[src/rtl/led_ctrl_pkg.sv]
// Shared mode encodings, controller state type and width helpers for the
// status LED mode controller.
package led_ctrl_pkg;

    typedef logic [1:0] mode_t;

    localparam mode_t MODE_OFF    = 2'd0;
    localparam mode_t MODE_ON     = 2'd1;
    localparam mode_t MODE_BLINK  = 2'd2;
    localparam mode_t MODE_BREATH = 2'd3;

    typedef enum logic [2:0] {
        ST_OFF,
        ST_ON,
        ST_BLINK,
        ST_BR_UP,
        ST_BR_DN,
        ST_DRAIN
    } state_e;

    // Counter width able to hold 0..n-1, never narrower than one bit.
    function automatic int cnt_width(input int n);
        return (n > 1) ? $clog2(n) : 1;
    endfunction

    function automatic state_e mode_entry_state(input mode_t m);
        case (m)
            MODE_ON:     return ST_ON;
            MODE_BLINK:  return ST_BLINK;
            MODE_BREATH: return ST_BR_UP;
            default:     return ST_OFF;
        endcase
    endfunction

endpackage

[src/rtl/pwm_timebase.sv]
// Free-running PWM timebase: a tick prescaler feeding a position counter
// that spans one PWM period.
module pwm_timebase
    import led_ctrl_pkg::*;
#(
    parameter int TICK_DIV  = 100,
    parameter int PWM_STEPS = 1000,
    localparam int POS_W    = cnt_width(PWM_STEPS)
) (
    input  logic             sys_clk,
    input  logic             sys_rst_n,
    output logic [POS_W-1:0] pos,
    output logic             tick,
    output logic             period_end
);

    localparam int TDIV_W = cnt_width(TICK_DIV);
    localparam logic [TDIV_W-1:0] TICK_LAST = TDIV_W'(TICK_DIV - 1);
    localparam logic [POS_W-1:0]  POS_LAST  = POS_W'(PWM_STEPS - 1);

    logic [TDIV_W-1:0] tick_cnt_q, tick_cnt_d;
    logic [POS_W-1:0]  pos_q, pos_d;

    always_comb begin
        tick       = (tick_cnt_q == TICK_LAST);
        period_end = tick && (pos_q == POS_LAST);
        tick_cnt_d = tick ? '0 : tick_cnt_q + TDIV_W'(1);
        pos_d      = pos_q;
        if (tick) begin
            pos_d = (pos_q == POS_LAST) ? '0 : pos_q + POS_W'(1);
        end
    end

    always_ff @(posedge sys_clk or negedge sys_rst_n) begin
        if (!sys_rst_n) begin
            tick_cnt_q <= '0;
            pos_q      <= '0;
        end else begin
            tick_cnt_q <= tick_cnt_d;
            pos_q      <= pos_d;
        end
    end

    assign pos = pos_q;

endmodule

[src/rtl/led_mode_ctrl.sv]
// Status LED mode controller: accepts OFF/ON/BLINK/BREATH commands and
// switches modes only on PWM period boundaries, draining BREATH to dark first.
module led_mode_ctrl
    import led_ctrl_pkg::*;
#(
    parameter int TICK_DIV      = 100,
    parameter int PWM_STEPS     = 1000,
    parameter int BLINK_PERIODS = 250
) (
    input  logic       sys_clk,
    input  logic       sys_rst_n,
    input  logic       cmd_valid,
    input  logic [1:0] cmd_mode,
    output logic       cmd_ready,
    output logic [1:0] mode_o,
    output logic       led
);

    localparam int POS_W   = cnt_width(PWM_STEPS);
    localparam int DUTY_W  = $clog2(PWM_STEPS + 1);
    localparam int BLINK_W = cnt_width(BLINK_PERIODS);

    localparam logic [DUTY_W-1:0]  DUTY_FULL  = DUTY_W'(PWM_STEPS);
    localparam logic [DUTY_W-1:0]  DUTY_NEAR  = DUTY_W'(PWM_STEPS - 1);
    localparam logic [DUTY_W-1:0]  DUTY_ONE   = DUTY_W'(1);
    localparam logic [BLINK_W-1:0] BLINK_LAST = BLINK_W'(BLINK_PERIODS - 1);

    logic [POS_W-1:0] pos;
    logic             tick;
    logic             period_end;

    pwm_timebase #(
        .TICK_DIV  (TICK_DIV),
        .PWM_STEPS (PWM_STEPS)
    ) u_timebase (
        .sys_clk    (sys_clk),
        .sys_rst_n  (sys_rst_n),
        .pos        (pos),
        .tick       (tick),
        .period_end (period_end)
    );

    state_e             state_q, state_d;
    mode_t              mode_q, mode_d;
    mode_t              pend_mode_q, pend_mode_d;
    logic               pend_q, pend_d;
    logic               ready_q, ready_d;
    logic               led_q, led_d;
    logic [DUTY_W-1:0]  duty_q, duty_d;
    logic [BLINK_W-1:0] blink_cnt_q, blink_cnt_d;

    logic accept;
    logic boundary;
    logic breathing;
    logic enter;

    always_comb begin
        state_d     = state_q;
        mode_d      = mode_q;
        pend_mode_d = pend_mode_q;
        pend_d      = pend_q;
        duty_d      = duty_q;
        blink_cnt_d = blink_cnt_q;
        enter       = 1'b0;

        accept    = cmd_valid && ready_q;
        boundary  = tick && period_end;
        breathing = (state_q == ST_BR_UP) || (state_q == ST_BR_DN);

        if (boundary) begin
            if (state_q == ST_DRAIN) begin
                if (duty_q != '0) begin
                    duty_d = duty_q - DUTY_ONE;
                end else begin
                    enter = 1'b1;
                end
            end else if (pend_q && (pend_mode_q != mode_q)) begin
                if (breathing && (duty_q != '0)) begin
                    state_d = ST_DRAIN;
                end else begin
                    enter = 1'b1;
                end
            end else begin
                // Re-requesting the running mode just retires the command;
                // the mode keeps its own rhythm undisturbed.
                pend_d = 1'b0;
                case (state_q)
                    ST_BLINK: begin
                        if (blink_cnt_q == BLINK_LAST) begin
                            blink_cnt_d = '0;
                            duty_d      = (duty_q == '0) ? DUTY_FULL : '0;
                        end else begin
                            blink_cnt_d = blink_cnt_q + BLINK_W'(1);
                        end
                    end
                    ST_BR_UP: begin
                        duty_d = duty_q + DUTY_ONE;
                        if (duty_q == DUTY_NEAR) begin
                            state_d = ST_BR_DN;
                        end
                    end
                    ST_BR_DN: begin
                        duty_d = duty_q - DUTY_ONE;
                        if (duty_q == DUTY_ONE) begin
                            state_d = ST_BR_UP;
                        end
                    end
                    default: ;
                endcase
            end

            if (enter) begin
                state_d     = mode_entry_state(pend_mode_q);
                mode_d      = pend_mode_q;
                pend_d      = 1'b0;
                blink_cnt_d = '0;
                duty_d      = ((pend_mode_q == MODE_ON) || (pend_mode_q == MODE_BLINK))
                              ? DUTY_FULL : '0;
            end
        end

        // Only accepted while idle, so this never collides with an apply.
        if (accept) begin
            pend_d      = 1'b1;
            pend_mode_d = cmd_mode;
        end

        ready_d = !pend_d && (state_d != ST_DRAIN);
        led_d   = DUTY_W'(pos) < duty_q;
    end

    always_ff @(posedge sys_clk or negedge sys_rst_n) begin
        if (!sys_rst_n) begin
            state_q     <= ST_OFF;
            mode_q      <= MODE_OFF;
            pend_mode_q <= MODE_OFF;
            pend_q      <= 1'b0;
            ready_q     <= 1'b1;
            led_q       <= 1'b0;
            duty_q      <= '0;
            blink_cnt_q <= '0;
        end else begin
            state_q     <= state_d;
            mode_q      <= mode_d;
            pend_mode_q <= pend_mode_d;
            pend_q      <= pend_d;
            ready_q     <= ready_d;
            led_q       <= led_d;
            duty_q      <= duty_d;
            blink_cnt_q <= blink_cnt_d;
        end
    end

    assign cmd_ready = ready_q;
    assign mode_o    = mode_q;
    assign led       = led_q;

endmodule

[config.mk]
export PLATFORM = asap7
export DESIGN_NAME = led_mode_ctrl
export DESIGN_NICKNAME = d
export VERILOG_FILES = /design/src/rtl/led_ctrl_pkg.sv /design/src/rtl/pwm_timebase.sv /design/src/rtl/led_mode_ctrl.sv
export SDC_FILE = /design/constraint.sdc
export NUM_CORES = 1
export LEC_CHECK = 0
export BUFFER_PORTS_ARGS = -buffer_cell BUFx2_ASAP7_75t_R
export CELL_PAD_IN_SITES_DETAIL_PLACEMENT = 1
export CELL_PAD_IN_SITES_GLOBAL_PLACEMENT = 2
export CORE_ASPECT_RATIO = 0.9
export CORE_UTILIZATION = 47
export CORNER = TC
export DETAILED_ROUTE_END_ITERATION = 16
export HOLD_SLACK_MARGIN = 3.0
export PLACE_DENSITY_LB_ADDON = 0.1
export SLEW_MARGIN = 20
export SYNTH_ARGS = -nofsm -noshare
export SYNTH_HDL_FRONTEND = slang
export SYNTH_HIERARCHICAL = 1
export SYNTH_MINIMUM_KEEP_SIZE = 0
export SYNTH_SLANG_ARGS = --single-unit
[constraint.sdc]
# times in ps, capacitances in fF
create_clock -name sys_clk -period 890 [get_ports sys_clk]
set_clock_uncertainty 5 [all_clocks]
set_input_delay 44.5 -clock sys_clk [delete_from_list [all_inputs] [get_ports sys_clk]]
set_output_delay 44.5 -clock sys_clk [all_outputs]
set_load 1 [all_outputs]
Word-level counts from Yosys, hierarchy flattened:

Index checks and enable logic that the tools add are counted.

* add/subtract/negate cells: 5
* $lt $le $gt $ge: 1
* equality and inequality tests: 19
* muxes and demuxes: 34
* reduce and logical (&&, ||, !) cells: 16

Operators by type and width (count)
* 2-to-1 mux 10 bit: 8
* 2-to-1 mux 8 bit: 5
* one-hot mux 10 bit (3 select lines): 1
* 2-to-1 mux 3 bit: 7
* adder 10 x 1 -> 10 bit (second input constant): 2
* == test 10 bit (second input constant): 2
* == test 10 x 1 -> 1 bit (second input constant): 1
* zero test 10 bit: 1
* less-than comparator 10 bit: 1
* 2-to-1 mux 1 bit: 10
* nonzero test 10 bit: 1
* subtractor 10 x 1 -> 10 bit (second input constant): 1
* adder 8 x 1 -> 8 bit (second input constant): 1
* == test 8 bit (second input constant): 1
* adder 7 x 1 -> 7 bit (second input constant): 1
* == test 7 bit (second input constant): 1
* 2-to-1 mux 7 bit: 1
* == test 3 x 2 -> 1 bit (second input constant): 2
* == test 3 bit (second input constant): 2
* logical AND 1 bit: 6
* one-hot mux 2 bit (3 select lines): 1
* one-hot mux 3 bit (2 select lines): 1
* AND reduction 5 bit: 1
* nonzero test 5 bit: 1
* other kinds (13): 16

* flip-flop bits (word level): 45
* input port bits: 5
* output and inout port bits: 4
* logic and storage cells: 85

Logic depth before layout (Yosys ltp):

Gate-level depths: netlist (run 1).

* word-level depth: 12
* mapped depth: 11

Cells and area by module:

The synthesis (run 1) kept the hierarchy.

By module, submodules not included
* led_mode_ctrl: instances 1, cells each 245, area an instance 33.403 sq um, sequential area each 10.614 sq um
* pwm_timebase: instances 1, cells each 84, area an instance 12.480 sq um, sequential area each 6.444 sq um

Worst setup path before layout (run 1):

No wires, ideal clock.

* kind: flip-flop to flip-flop
* start: register u_timebase.tick_cnt_q[0]
* end: register blink_cnt_q[6]
* arrival: 366.4 ps
* required time: 860.8 ps
* path slack: 494.4 ps
* stages on the path, launching flop included: 10
* path buffers: 0
* clock period less this slack: 395.6 ps
* path through: DFFASRHQNx1 > OR4x2 > OR2x2 > OR4x1 > INVx1 > NAND2x1 > OR3x1 > AND2x2 > OR3x1 > AOI21x1

* longest elaborated chain between the ends: 4

RTL lines
* start: declaration: line pwm_timebase.sv:21 `logic [TDIV_W-1:0] tick_cnt_q, tick_cnt_d;`
* start signal: assignment: line pwm_timebase.sv:39 `tick_cnt_q <= tick_cnt_d;`
* == test 7 bit: line pwm_timebase.sv:25 `tick = (tick_cnt_q == TICK_LAST);`
* logical AND 1 bit: line pwm_timebase.sv:26 `period_end = tick && (pos_q == POS_LAST);`
* via period_end: line led_mode_ctrl.sv:30 `logic period_end;`
* logical AND 1 bit: line led_mode_ctrl.sv:67 `boundary = tick && period_end;`
* AND reduction 4 bit (no line)
* end signal: assignment: line led_mode_ctrl.sv:150 `blink_cnt_q <= blink_cnt_d;`
* end: declaration: line led_mode_ctrl.sv:50 `logic [BLINK_W-1:0] blink_cnt_q, blink_cnt_d;`

The timed path passes the listed nets, and every way through them passes these cells.
A chain may end at the register's enable or synchronous reset.

Final worst setup path (run 1):

* start: register duty_q[5]
* end: register duty_q[2]

* longest elaborated chain between the ends: 8

RTL lines
* start: declaration: line led_mode_ctrl.sv:49 `logic [DUTY_W-1:0] duty_q, duty_d;`
* start signal: assignment: line led_mode_ctrl.sv:149 `duty_q <= duty_d;`
* nonzero test 10 bit (*): line led_mode_ctrl.sv:72, led_mode_ctrl.sv:78
* logical AND 1 bit: line led_mode_ctrl.sv:78 `if (breathing && (duty_q != '0)) begin`
* 2-to-1 mux 1 bit: line led_mode_ctrl.sv:78
* 2-to-1 mux 1 bit: line led_mode_ctrl.sv:77 `end else if (pend_q && (pend_mode_q != mode_q)) begin`
* 2-to-1 mux 1 bit: line led_mode_ctrl.sv:71 `if (state_q == ST_DRAIN) begin`
* 2-to-1 mux 1 bit: line led_mode_ctrl.sv:70 `if (boundary) begin`
* != test 4 bit (no line) (tied with other cells)
* AND reduction 5 bit (no line)

Mark *: on every way between the ends. The rest lies on a longest branch, timed or not. The select of a mux whose other input is x is not followed.

==> results of run 1 <==
-- cells by family (layout without fill, tap and decap cells) --
group / after synthesis / after routing / synth area share
and+or+nand+nor: 112 / 112 / 0.231
AOI/OAI and AO/OA: 90 / 90 / 0.228
buffers and inverters: 52 / 55 / 0.0731
DFF: 45 / 45 / 0.372
xor gates and xnor gates: 21 / 21 / 0.0737
adders and majority gates: 7 / 7 / 0.0200
other: 2 / 45 / 0.00191
-- cell type report --
type,count,area [sq um]
repair buffers,11,0.816
flip-flops and latches,45,17.1
well taps,68,1.98
clock inverters,1,0.0729
tie cells,45,1.97
fillers,684,45.7
clock buffers,6,0.569
multi-input cells,230,25.4
inverters,37,1.66
-- power by group through the flow --
stage	logic (W)	registers, W	clock network [W]
global route	0.0000244	0.0000374	0.0000326
global placement	0.0000228	0.0000387	0
CTS	0.0000230	0.0000373	0.0000312
detailed placement	0.0000229	0.0000387	0
floorplan	0.0000205	0.0000385	0
finish	0.0000231	0.0000373	0.0000301
-- per-stage QoR --
stage | total power, W | utilization | instances
floorplan | 0.0000590 | - | 372
global placement | 0.0000615 | 0.512 | 434
detailed placement | 0.0000616 | 0.512 | 434
CTS | 0.0000915 | 0.519 | 442
global route | 0.0000945 | 0.520 | 443
finish | 0.0000906 | 0.520 | 443
-- sequential cells by signal, summed over array words and instances, names as in the netlist --
register,flops
blink_cnt_q,8
cmd_ready,1
duty_q,10
led,1
mode_o,2
pend_mode_q,2
pend_q,1
state_q,3
u_timebase/pos,10
u_timebase/tick_cnt_q,7
-- routing by layer --
metal | wire, um | track usage
M3 | 446 | 0.160
M5 | 10 | 0.0121
M6 | 0 | 0
M4 | 55 | 0.0161
M2 | 362 | 0.197
M7 | 0 | 0
-- cell usage in the layout, fill, tap and decap left out, drive strengths merged, types with 3 or more instances in the layout --
master and n:
AOI21 9, OA211 3, BUF 17, AND4 6, MAJ 7, AO21 27, AND2 12, TIEHI 45
AO221 8, DFFASRHQN 45, XNOR2 15, OAI22 4, OA21 12, NOR2 6, INV 38, OR3 21
AO22 6, OAI21 9, OR4 12, XOR2 6, AO32 4, OR5 5, AND3 21, NAND2 17
OR2 9
-- worst reg2reg max path, stage delays in order (launching register included) --
cell         delay, ps
DFFASRHQNx1         94
AND4x2              57
AND4x1              62
OAI22x1             30
OA21x2              41
AOI211x1            91
AO32x1              55
AO221x2             30
-- path summary, 6_finish.rpt --
check                                    start                 to  slack [ps]
max in group asynchronous            sys_rst_n          cmd_ready         795
min in group sys_clk               cmd_mode[1]     pend_mode_q[1]          11
worst max register to register       duty_q[5]          duty_q[2]         410
worst min register to register  blink_cnt_q[6]     blink_cnt_q[6]          52
worst max-delay path                 duty_q[5]          duty_q[2]         410
worst min-delay path                 sys_rst_n  u_timebase/pos[4]           9
==> impl_metrics.env, run 1 <==
export IMPL_die_h_um=11.4
export IMPL_finalWirelength_um=874
export IMPL_chipWidth_um=12.4
export IMPL_clkSlewWorstSetupHoldPaths_ps=42
export IMPL_grtUsageTotal=0.0792
export IMPL_endpoint_type_of_the_worst_setup_path="flop"
export IMPL_root_buffer="BUFx2"
export IMPL_slew_headroom=0.408
export IMPL_area_growth_synth_to_final_pct=7.91
export IMPL_slew_violations=0
export IMPL_worst_path_largest_cell_delay_ps=94
export IMPL_share_of_power_burned_in_registers=0.412
export IMPL_grt_setup_unrepaired="no"
export IMPL_max_freq_mhz=2080
export IMPL_synth_seq_cells=45
export IMPL_std_cell_rows=34
export IMPL_setup_total_negative_slack_ps=0
export IMPL_route_antenna_remaining_nets=0
export IMPL_core_region_area_sq_um=95.2
export IMPL_number_of_i_o_port_buffers=8
export IMPL_yosys_top_cells_count="DFFASRHQNx1 (45), INVx1 (34), AO21x1 (27), AND3x1 (21), OR3x1 (20)"
export IMPL_postSynthCellCount=329
export IMPL_ys_async_sr_fraction=1.00
export IMPL_p_leak_nw=39.7
export IMPL_r2r_cells=7
export IMPL_slack_of_the_critical_path_ps=410
export IMPL_yosysUniqueCellTypes=45
export IMPL_stdcell_area_sq_um=49.5
export IMPL_dr_total_vias=3208
export IMPL_path_depth=7
export IMPL_routed_via_density=7.24
export IMPL_place_worst_setup_slack_ps=418
export IMPL_tightestPinTransition_ps=189
export IMPL_finalWeightedCongestion=0.533
export IMPL_path_cells="AND4x2 > AND4x1 > OAI22x1 > OA21x2 > AOI211x1 > AO32x1 > AO221x2"
export IMPL_remaining_drc_errors=0
export IMPL_cts_max_path_buffers=2
export IMPL_share_clk_of_total_power=0.333
export IMPL_wire_per_inst_um=1.97
export IMPL_drive_gt1_frac=0.283
export IMPL_ys_dominant_reg_cell="DFFASRHQNx1"
export IMPL_timing_critical_path_fanout_max=15
export IMPL_worst_skew_pair_late_latency_ps=56
export IMPL_critPathArrivalTime_ps=516
export IMPL_drt_iter0_markers=80
export IMPL_run_status="complete, no violations"
export IMPL_internal_power_w=0.0000569
export IMPL_placement_cell_area_sq_um=48.7
export IMPL_drv_max_cap_violation_count=0
export IMPL_min_path_type="in -> async"
export IMPL_synth_top_cells_by_area="DFFASRHQNx1 (37%), AO21x1 (5.1%), XNOR2x2 (4.9%), AND3x1 (4.0%), OR3x1 (3.8%)"
export IMPL_ys_warnings=33
export IMPL_nets_final=380
export IMPL_drtPass1Iterations=4
export IMPL_holdBufCountCts=1
export IMPL_cp_buffers_inverters=0
export IMPL_total_of_endpoints_with_negative_setup_slack_in_the_final_report=0
export IMPL_worst_setup_path_start_kind="flop"
export IMPL_post_route_min_period_ps=480
export IMPL_power_combinational_fraction=0.255
export IMPL_cpMaxStageDelayCell="DFFASRHQNx1"
export IMPL_power_share_switching=0.371
export IMPL_cts_tree="done"
export IMPL_detailedPlacementHpwl_um=646
export IMPL_grt_remaining_overflow=0
export IMPL_power_per_cell_area_nw_per_um2=1830
export IMPL_mappedNetlistArea_sq_um=45.9
export IMPL_diodes=0
export IMPL_cts_max_level=2
export IMPL_postCtsResizedCells=0
export IMPL_postSynthAreaPerCell_sq_um=0.139
export IMPL_hold_viol_final=0
export IMPL_starting_utilization_of_the_core_area=0.482
export IMPL_yosysMostFrequentCell="DFFASRHQNx1"
export IMPL_numClockSinks=45
export IMPL_timing_hold_ws_ps=9.16
export IMPL_critical_path_class="reg -> reg"
export IMPL_timing_critical_path_max_delay_family="compound AO/OA/AOI/OAI gates"
export IMPL_post_cts_repair_setup_buffers=0
export IMPL_final_period_utilization=0.539
export IMPL_floorplan_die_area_sq_um=141
export IMPL_global_route_wire_length_before_repair_mm=1.43
export IMPL_numCtsBuffers=5
export IMPL_post_synthesis_sequential_area_ratio=0.372
export IMPL_synth_top_cell_by_area="DFFASRHQNx1"
export IMPL_critical_path_required_ps=926
export IMPL_post_synth_top_area_fraction=0.372
export IMPL_num_io_pins=9
export IMPL_p_sw_w=0.0000337
export IMPL_vdd_ir_drop_max_uv=650
export IMPL_grt_pass1_vias=2959
export IMPL_grt_max_degree=46
(Power assumes the default switching activity.)
==> run 2, diff against run 1 <==
--- a/config.mk
+++ b/config.mk
@@ -9,7 +9,7 @@
 export CELL_PAD_IN_SITES_DETAIL_PLACEMENT = 1
 export CELL_PAD_IN_SITES_GLOBAL_PLACEMENT = 2
 export CORE_ASPECT_RATIO = 0.9
-export CORE_UTILIZATION = 47
+export CORE_UTILIZATION = 43
 export CORNER = TC
 export DETAILED_ROUTE_END_ITERATION = 16
 export HOLD_SLACK_MARGIN = 3.0
==> constraint.sdc (replaced) <==
# times in ps, capacitances in fF
create_clock -name sys_clk -period 450 [get_ports sys_clk]
set_clock_uncertainty 5 [all_clocks]
set_input_delay 22.5 -clock sys_clk [delete_from_list [all_inputs] [get_ports sys_clk]]
set_output_delay 22.5 -clock sys_clk [all_outputs]
set_load 1 [all_outputs]
==> run 2 against run 1 <==
Via count increased by 1.5%. Final cell count rose by 5.0%. Critical path depth up 2. Sequential share of layout area fell by 1.3 points. Sequential cell count did not move. Non-clock buffer count rose by 19. Register-to-register slack worse by 370 ps. Count of clock-buffer cells in the layout unchanged. Clock power up 150%. Combinational power up 110%. Critical path type unchanged. Largest power group is now clock.
==> impl_metrics.env, run 2 (synthesis results as in run 1) <==
export IMPL_total_power_w=0.000197
export IMPL_run_status="complete, no violations"
export IMPL_routed_via_density=7.00
export IMPL_grt_remaining_overflow=0
export IMPL_final_period_utilization=0.902
export IMPL_numClockSinks=45
export IMPL_drtPass1Iterations=4
export IMPL_fillers=705
export IMPL_grt_pass1_vias=3044
export IMPL_post_route_min_period_ps=406
export IMPL_critPathArrivalTime_ps=443
export IMPL_cts_max_path_buffers=2
export IMPL_diodes=0
export IMPL_global_route_wire_length_before_repair_mm=1.46
export IMPL_root_buffer="BUFx4"
export IMPL_drv_max_cap_violation_count=0
export IMPL_internal_power_w=0.000124
export IMPL_remaining_drc_errors=0
export IMPL_detailedPlacementHpwl_um=682
export IMPL_core_region_area_sq_um=103
export IMPL_wl_m4_um=54
export IMPL_area_growth_synth_to_final_pct=12.1
export IMPL_numCtsBuffers=5
export IMPL_share_of_power_burned_in_registers=0.377
export IMPL_grt_max_degree=46
export IMPL_tightestPinTransition_ps=217
export IMPL_slew_headroom=0.323
export IMPL_critical_path_class="reg -> reg"
export IMPL_wl_m2_um=391
export IMPL_timing_hold_ws_ps=0.192
export IMPL_starting_utilization_of_the_core_area=0.447
export IMPL_worst_setup_path_start_kind="flop"
export IMPL_share_clk_of_total_power=0.379
export IMPL_timing_critical_path_fanout_max=10
export IMPL_postCtsResizedCells=0
export IMPL_dr_total_vias=3256
export IMPL_critical_path_required_ps=487
export IMPL_route_m3_wl_um=436
export IMPL_timing_reg2reg_setup_slack_ps=44
export IMPL_chipWidth_um=12.9
export IMPL_floorplan_die_area_sq_um=152
export IMPL_endpoint_type_of_the_worst_setup_path="flop"
export IMPL_std_cell_rows=35
export IMPL_drt_iter0_markers=60
export IMPL_placedCellCount=450
export IMPL_power_per_cell_area_nw_per_um2=3830
export IMPL_multi_input_logic_area_sq_um=25.4
export IMPL_number_of_i_o_port_buffers=8
export IMPL_drive_gt1_frac=0.319
export IMPL_seqCellArea_sq_um=17.1
export IMPL_cts_tree="done"
export IMPL_cts_max_level=2
export IMPL_route_antenna_remaining_nets=0
export IMPL_core_utilization_of_the_finished_layout=0.501
export IMPL_clkSlewWorstSetupHoldPaths_ps=29
export IMPL_min_path_type="in -> async"
export IMPL_nets_final=399
export IMPL_finalWirelength_um=897
export IMPL_total_of_endpoints_with_negative_setup_slack_in_the_final_report=0
export IMPL_finalWeightedCongestion=0.525
export IMPL_fin_cells=465
export IMPL_p_leak_nw=43.5
export IMPL_num_io_pins=9
export IMPL_power_share_switching=0.368
export IMPL_power_combinational_fraction=0.244
export IMPL_wire_per_inst_um=1.93
export IMPL_vdd_ir_drop_max_uv=1480
export IMPL_setup_total_negative_slack_ps=0
export IMPL_hold_viol_final=0
export IMPL_final_cell_mix="DFFASRHQNx1 (45), TIEHIx1 (45), INVx1 (34), AO21x1 (27), AND3x1 (21)"
export IMPL_grt_setup_unrepaired="no"
export IMPL_die_h_um=11.8
export IMPL_max_freq_mhz=2460
export IMPL_worst_skew_pair_late_latency_ps=59
export IMPL_slew_violations=0
export IMPL_grtUsageTotal=0.0741
export IMPL_p_sw_w=0.0000724
[run 2: stage by stage]
step	instance area, sq um	worst slack [ps]
after global routing	51.4	30.7
after CTS	51.4	44.5
after global placement	50.0	56.3
after detailed placement	50.0	50.6
final	51.4	44.1
after floorplan	47.8	54.4
[run 2: worst paths after layout]
kind / cells after the start / endpoint / startpoint
hold reg to reg: 1 / blink_cnt_q[6] / blink_cnt_q[6]
setup / recovery: 9 / duty_q[4] / u_timebase/tick_cnt_q[0]
hold / removal: 2 / pend_q / sys_rst_n
min in group sys_clk: 4 / pend_mode_q[1] / cmd_mode[1]
setup reg to reg: 9 / duty_q[4] / u_timebase/tick_cnt_q[0]
max in group asynchronous: 2 / cmd_ready / sys_rst_n
[run 2: repair_timing]
item                      CTS  global route
hold endpoints to repair   48             0
setup buffers               0             0
hold buffers                7             0
[run 2: critical path, cell delays in order (launching register included)]
cell,delay (ps)
DFFASRHQNx1,80
OR4x2,63
OR2x2,37
OR4x1,43
INVx1,16
NAND2x1,16
AOI211x1,39
BUFx3,42
AND3x1,29
AO21x1,16
[run 2: cell type report]
class	instances	share of cell area
multi-input cells	230	0.493
flip-flops and latches	45	0.332
repair buffers	30	0.0468
well taps	70	0.0397
tie cells	45	0.0383
inverters	37	0.0323
clock buffers	6	0.0139
clock inverters	2	0.00397
[run 2: per-layer routing]
layer | global-route usage | up-vias | part of all wire
M1 | - | 1259 | -
M2 | 0.189 | 1870 | 0.44
M3 | 0.144 | 115 | 0.49
M4 | 0.0139 | 12 | 0.060
M5 | 0.0156 | 0 | 0.017
M6 | 0 | 0 | 0
M7 | 0 | - | 0
[run 2: power by group through the flow]
stage | Clock [W] | Combinational, W | Sequential [W]
after CTS | 0.0000761 | 0.0000477 | 0.0000741
after detailed placement | 0 | 0.0000460 | 0.0000765
after floorplan | 0 | 0.0000405 | 0.0000762
after global routing | 0.0000795 | 0.0000505 | 0.0000743
after global placement | 0 | 0.0000457 | 0.0000766
final | 0.0000746 | 0.0000481 | 0.0000741
==> run 3, diff against run 2 <==
--- a/config.mk
+++ b/config.mk
@@ -5,13 +5,13 @@
 export SDC_FILE = /design/constraint.sdc
 export NUM_CORES = 1
 export LEC_CHECK = 0
-export BUFFER_PORTS_ARGS = -buffer_cell BUFx2_ASAP7_75t_R
 export CELL_PAD_IN_SITES_DETAIL_PLACEMENT = 1
 export CELL_PAD_IN_SITES_GLOBAL_PLACEMENT = 2
 export CORE_ASPECT_RATIO = 0.9
-export CORE_UTILIZATION = 43
+export CORE_UTILIZATION = 44
 export CORNER = TC
 export DETAILED_ROUTE_END_ITERATION = 16
+export DONT_BUFFER_PORTS = 1
 export HOLD_SLACK_MARGIN = 3.0
 export PLACE_DENSITY_LB_ADDON = 0.1
 export SLEW_MARGIN = 20
==> run 3 against run 2 <==
Sequential cell count did not move. Setup slack improved by 0.052 ps. Cell area down 0.54%. Register-to-register slack hardly changed. Critical path type unchanged. Critical endpoint unchanged. Highest routed layer unchanged.
==> impl_metrics.env, run 3 (synthesis results as in run 1) <==
export IMPL_drive_gt1_frac=0.310
export IMPL_power_per_cell_area_nw_per_um2=3750
export IMPL_die_h_um=11.7
export IMPL_cts_max_level=2
export IMPL_detailedPlacementHpwl_um=698
export IMPL_post_cts_repair_setup_buffers=0
export IMPL_vdd_ir_drop_max_uv=1250
export IMPL_setup_total_negative_slack_ps=0
export IMPL_starting_utilization_of_the_core_area=0.454
export IMPL_worst_setup_path_startpoint="u_timebase/tick_cnt_q[0]"
export IMPL_path_cells="OR4x2 > OR2x2 > OR4x1 > INVx1 > NAND2x1 > AOI211x1 > BUFx3 > AND3x1 > AO21x1"
export IMPL_grtUsageTotal=0.0800
export IMPL_number_of_i_o_port_buffers=0
export IMPL_critical_path_class="reg -> reg"
export IMPL_critPathArrivalTime_ps=445
export IMPL_hold_viol_final=0
export IMPL_crit_path_end="duty_q[4]"
export IMPL_drt_iter0_markers=91
export IMPL_clkSlewWorstSetupHoldPaths_ps=30
export IMPL_worst_path_largest_cell_delay_ps=80
export IMPL_grt_max_degree=46
export IMPL_slew_violations=0
export IMPL_numCtsBuffers=5
export IMPL_root_buffer="BUFx4"
export IMPL_finalWeightedCongestion=0.527
export IMPL_total_power_w=0.000192
export IMPL_crit_reg2reg_capture="duty_q[4]"
export IMPL_cts_max_path_buffers=2
export IMPL_cpMaxStageDelayCell="DFFASRHQNx1"
export IMPL_numClockSinks=45
export IMPL_grt_remaining_overflow=0
export IMPL_finalWirelength_um=952
export IMPL_min_path_type="in -> async"
export IMPL_r2r_cells=9
export IMPL_max_freq_mhz=2460
export IMPL_std_cell_rows=35
export IMPL_p_leak_nw=42.7
export IMPL_final_period_utilization=0.902
export IMPL_final_cell_mix="DFFASRHQNx1 (45), TIEHIx1 (45), INVx1 (34), AO21x1 (27), AND3x1 (21)"
export IMPL_place_worst_setup_slack_ps=48.6
export IMPL_worst_skew_pair_late_latency_ps=60
export IMPL_global_route_wire_length_before_repair_mm=1.54
export IMPL_post_route_min_period_ps=406
export IMPL_route_antenna_remaining_nets=0
export IMPL_routed_via_density=7.23
export IMPL_chipWidth_um=12.8
export IMPL_worst_setup_path_start_kind="flop"
export IMPL_run_status="complete, no violations"
export IMPL_core_region_area_sq_um=101
export IMPL_nets_final=394
export IMPL_wire_per_inst_um=2.07
export IMPL_area_growth_synth_to_final_pct=11.5
export IMPL_slew_headroom=0.352
export IMPL_timing_reg2reg_setup_slack_ps=44
export IMPL_grt_setup_unrepaired="no"
export IMPL_dr_total_vias=3325
export IMPL_cts_tree="done"
export IMPL_r2r_start="u_timebase/tick_cnt_q[0]"
export IMPL_diodes=0
export IMPL_critical_path_required_ps=489
export IMPL_drv_max_cap_violation_count=0
export IMPL_num_io_pins=9
export IMPL_tightestPinTransition_ps=207
export IMPL_timing_critical_path_fanout_max=10
export IMPL_slack_of_the_critical_path_ps=44.1
export IMPL_total_of_endpoints_with_negative_setup_slack_in_the_final_report=0
export IMPL_floorplan_die_area_sq_um=149
export IMPL_remaining_drc_errors=0
export IMPL_endpoint_type_of_the_worst_setup_path="flop"
export IMPL_drtPass1Iterations=4
export IMPL_grt_pass1_vias=3102
==> run 3: changes by cell type in the layout (fill, tap and decap cells not counted), sizes merged <==
cell	delta
BUF	-6
CKINVDC	+1
==> run 3: what timing repair did <==
item                                   4_1_cts  5_1_grt
gates resized for setup                      0        0
endpoints found under the hold margin       49        0
hold buffers                                11        0
==> run 3: area by class of cell <==
| class | instances | area (sq um) |
|---|---|---|
| clock buffer | 5 | 0.510 |
| clock inverter | 3 | 0.510 |
| fill | 679 | 49.9 |
| inverter | 37 | 1.66 |
| multi-input combinational | 230 | 25.4 |
| sequential | 45 | 17.1 |
| tap | 70 | 2.04 |
| tie | 45 | 1.97 |
| timing repair buffer | 25 | 2.03 |
==> run 3: worst min-delay path by stage <==
stage	end	startpoint	slack, ps	cells after the start
after floorplan	cmd_ready	sys_rst_n	-9	0
after global placement	cmd_ready	sys_rst_n	-6	0
after detailed placement	cmd_ready	sys_rst_n	-4	0
after CTS	pend_mode_q[0]	cmd_mode[0]	10	4
after global routing	pend_mode_q[0]	cmd_mode[0]	11	4
final	state_q[2]	sys_rst_n	7	2
==> run 3: per-layer routing <==
| metal | vias up | routed length, um | track usage |
|---|---|---|---|
| M1 | 1249 | - | - |
| M2 | 1952 | 415 | 0.196 |
| M3 | 108 | 471 | 0.160 |
| M4 | 16 | 47 | 0.0157 |
| M5 | 0 | 18 | 0.0180 |
| M6 | 0 | 0 | 0 |
| M7 | - | 0 | 0 |
==> run 3: where the power goes <==
| group | total, W | leakage, nW | internal [W] | switching (W) |
|---|---|---|---|---|
| Clock | 0.0000696 | 0.969 | 0.0000245 | 0.0000451 |
| Combinational | 0.0000483 | 35.1 | 0.0000210 | 0.0000273 |
| Sequential | 0.0000741 | 6.67 | 0.0000714 | 0.00000263 |
| Total | 0.000192 | 42.7 | 0.000117 | 0.0000750 |
==> run 3: stage by stage <==
| stage | instance area (sq um) | instances | hold WS, ps | utilization |
|---|---|---|---|---|
| after floorplan | 47.8 | 372 | -9.17 | - |
| after global placement | 49.3 | 441 | -5.55 | 0.488 |
| after detailed placement | 49.3 | 441 | -3.66 | 0.488 |
| after CTS | 51.2 | 460 | 9.99 | 0.506 |
| after global routing | 51.2 | 460 | 10.8 | 0.506 |
| final | 51.2 | 460 | 6.61 | 0.506 |
==> run 3: critical path, delay by kind of cell, from the launching register on <==
kind,cells,cell delay [ps]
AO/OA/AOI/OAI,2,55
buffers and inverters,2,58
flip-flops,1,80
AND/OR/NAND/NOR,5,188
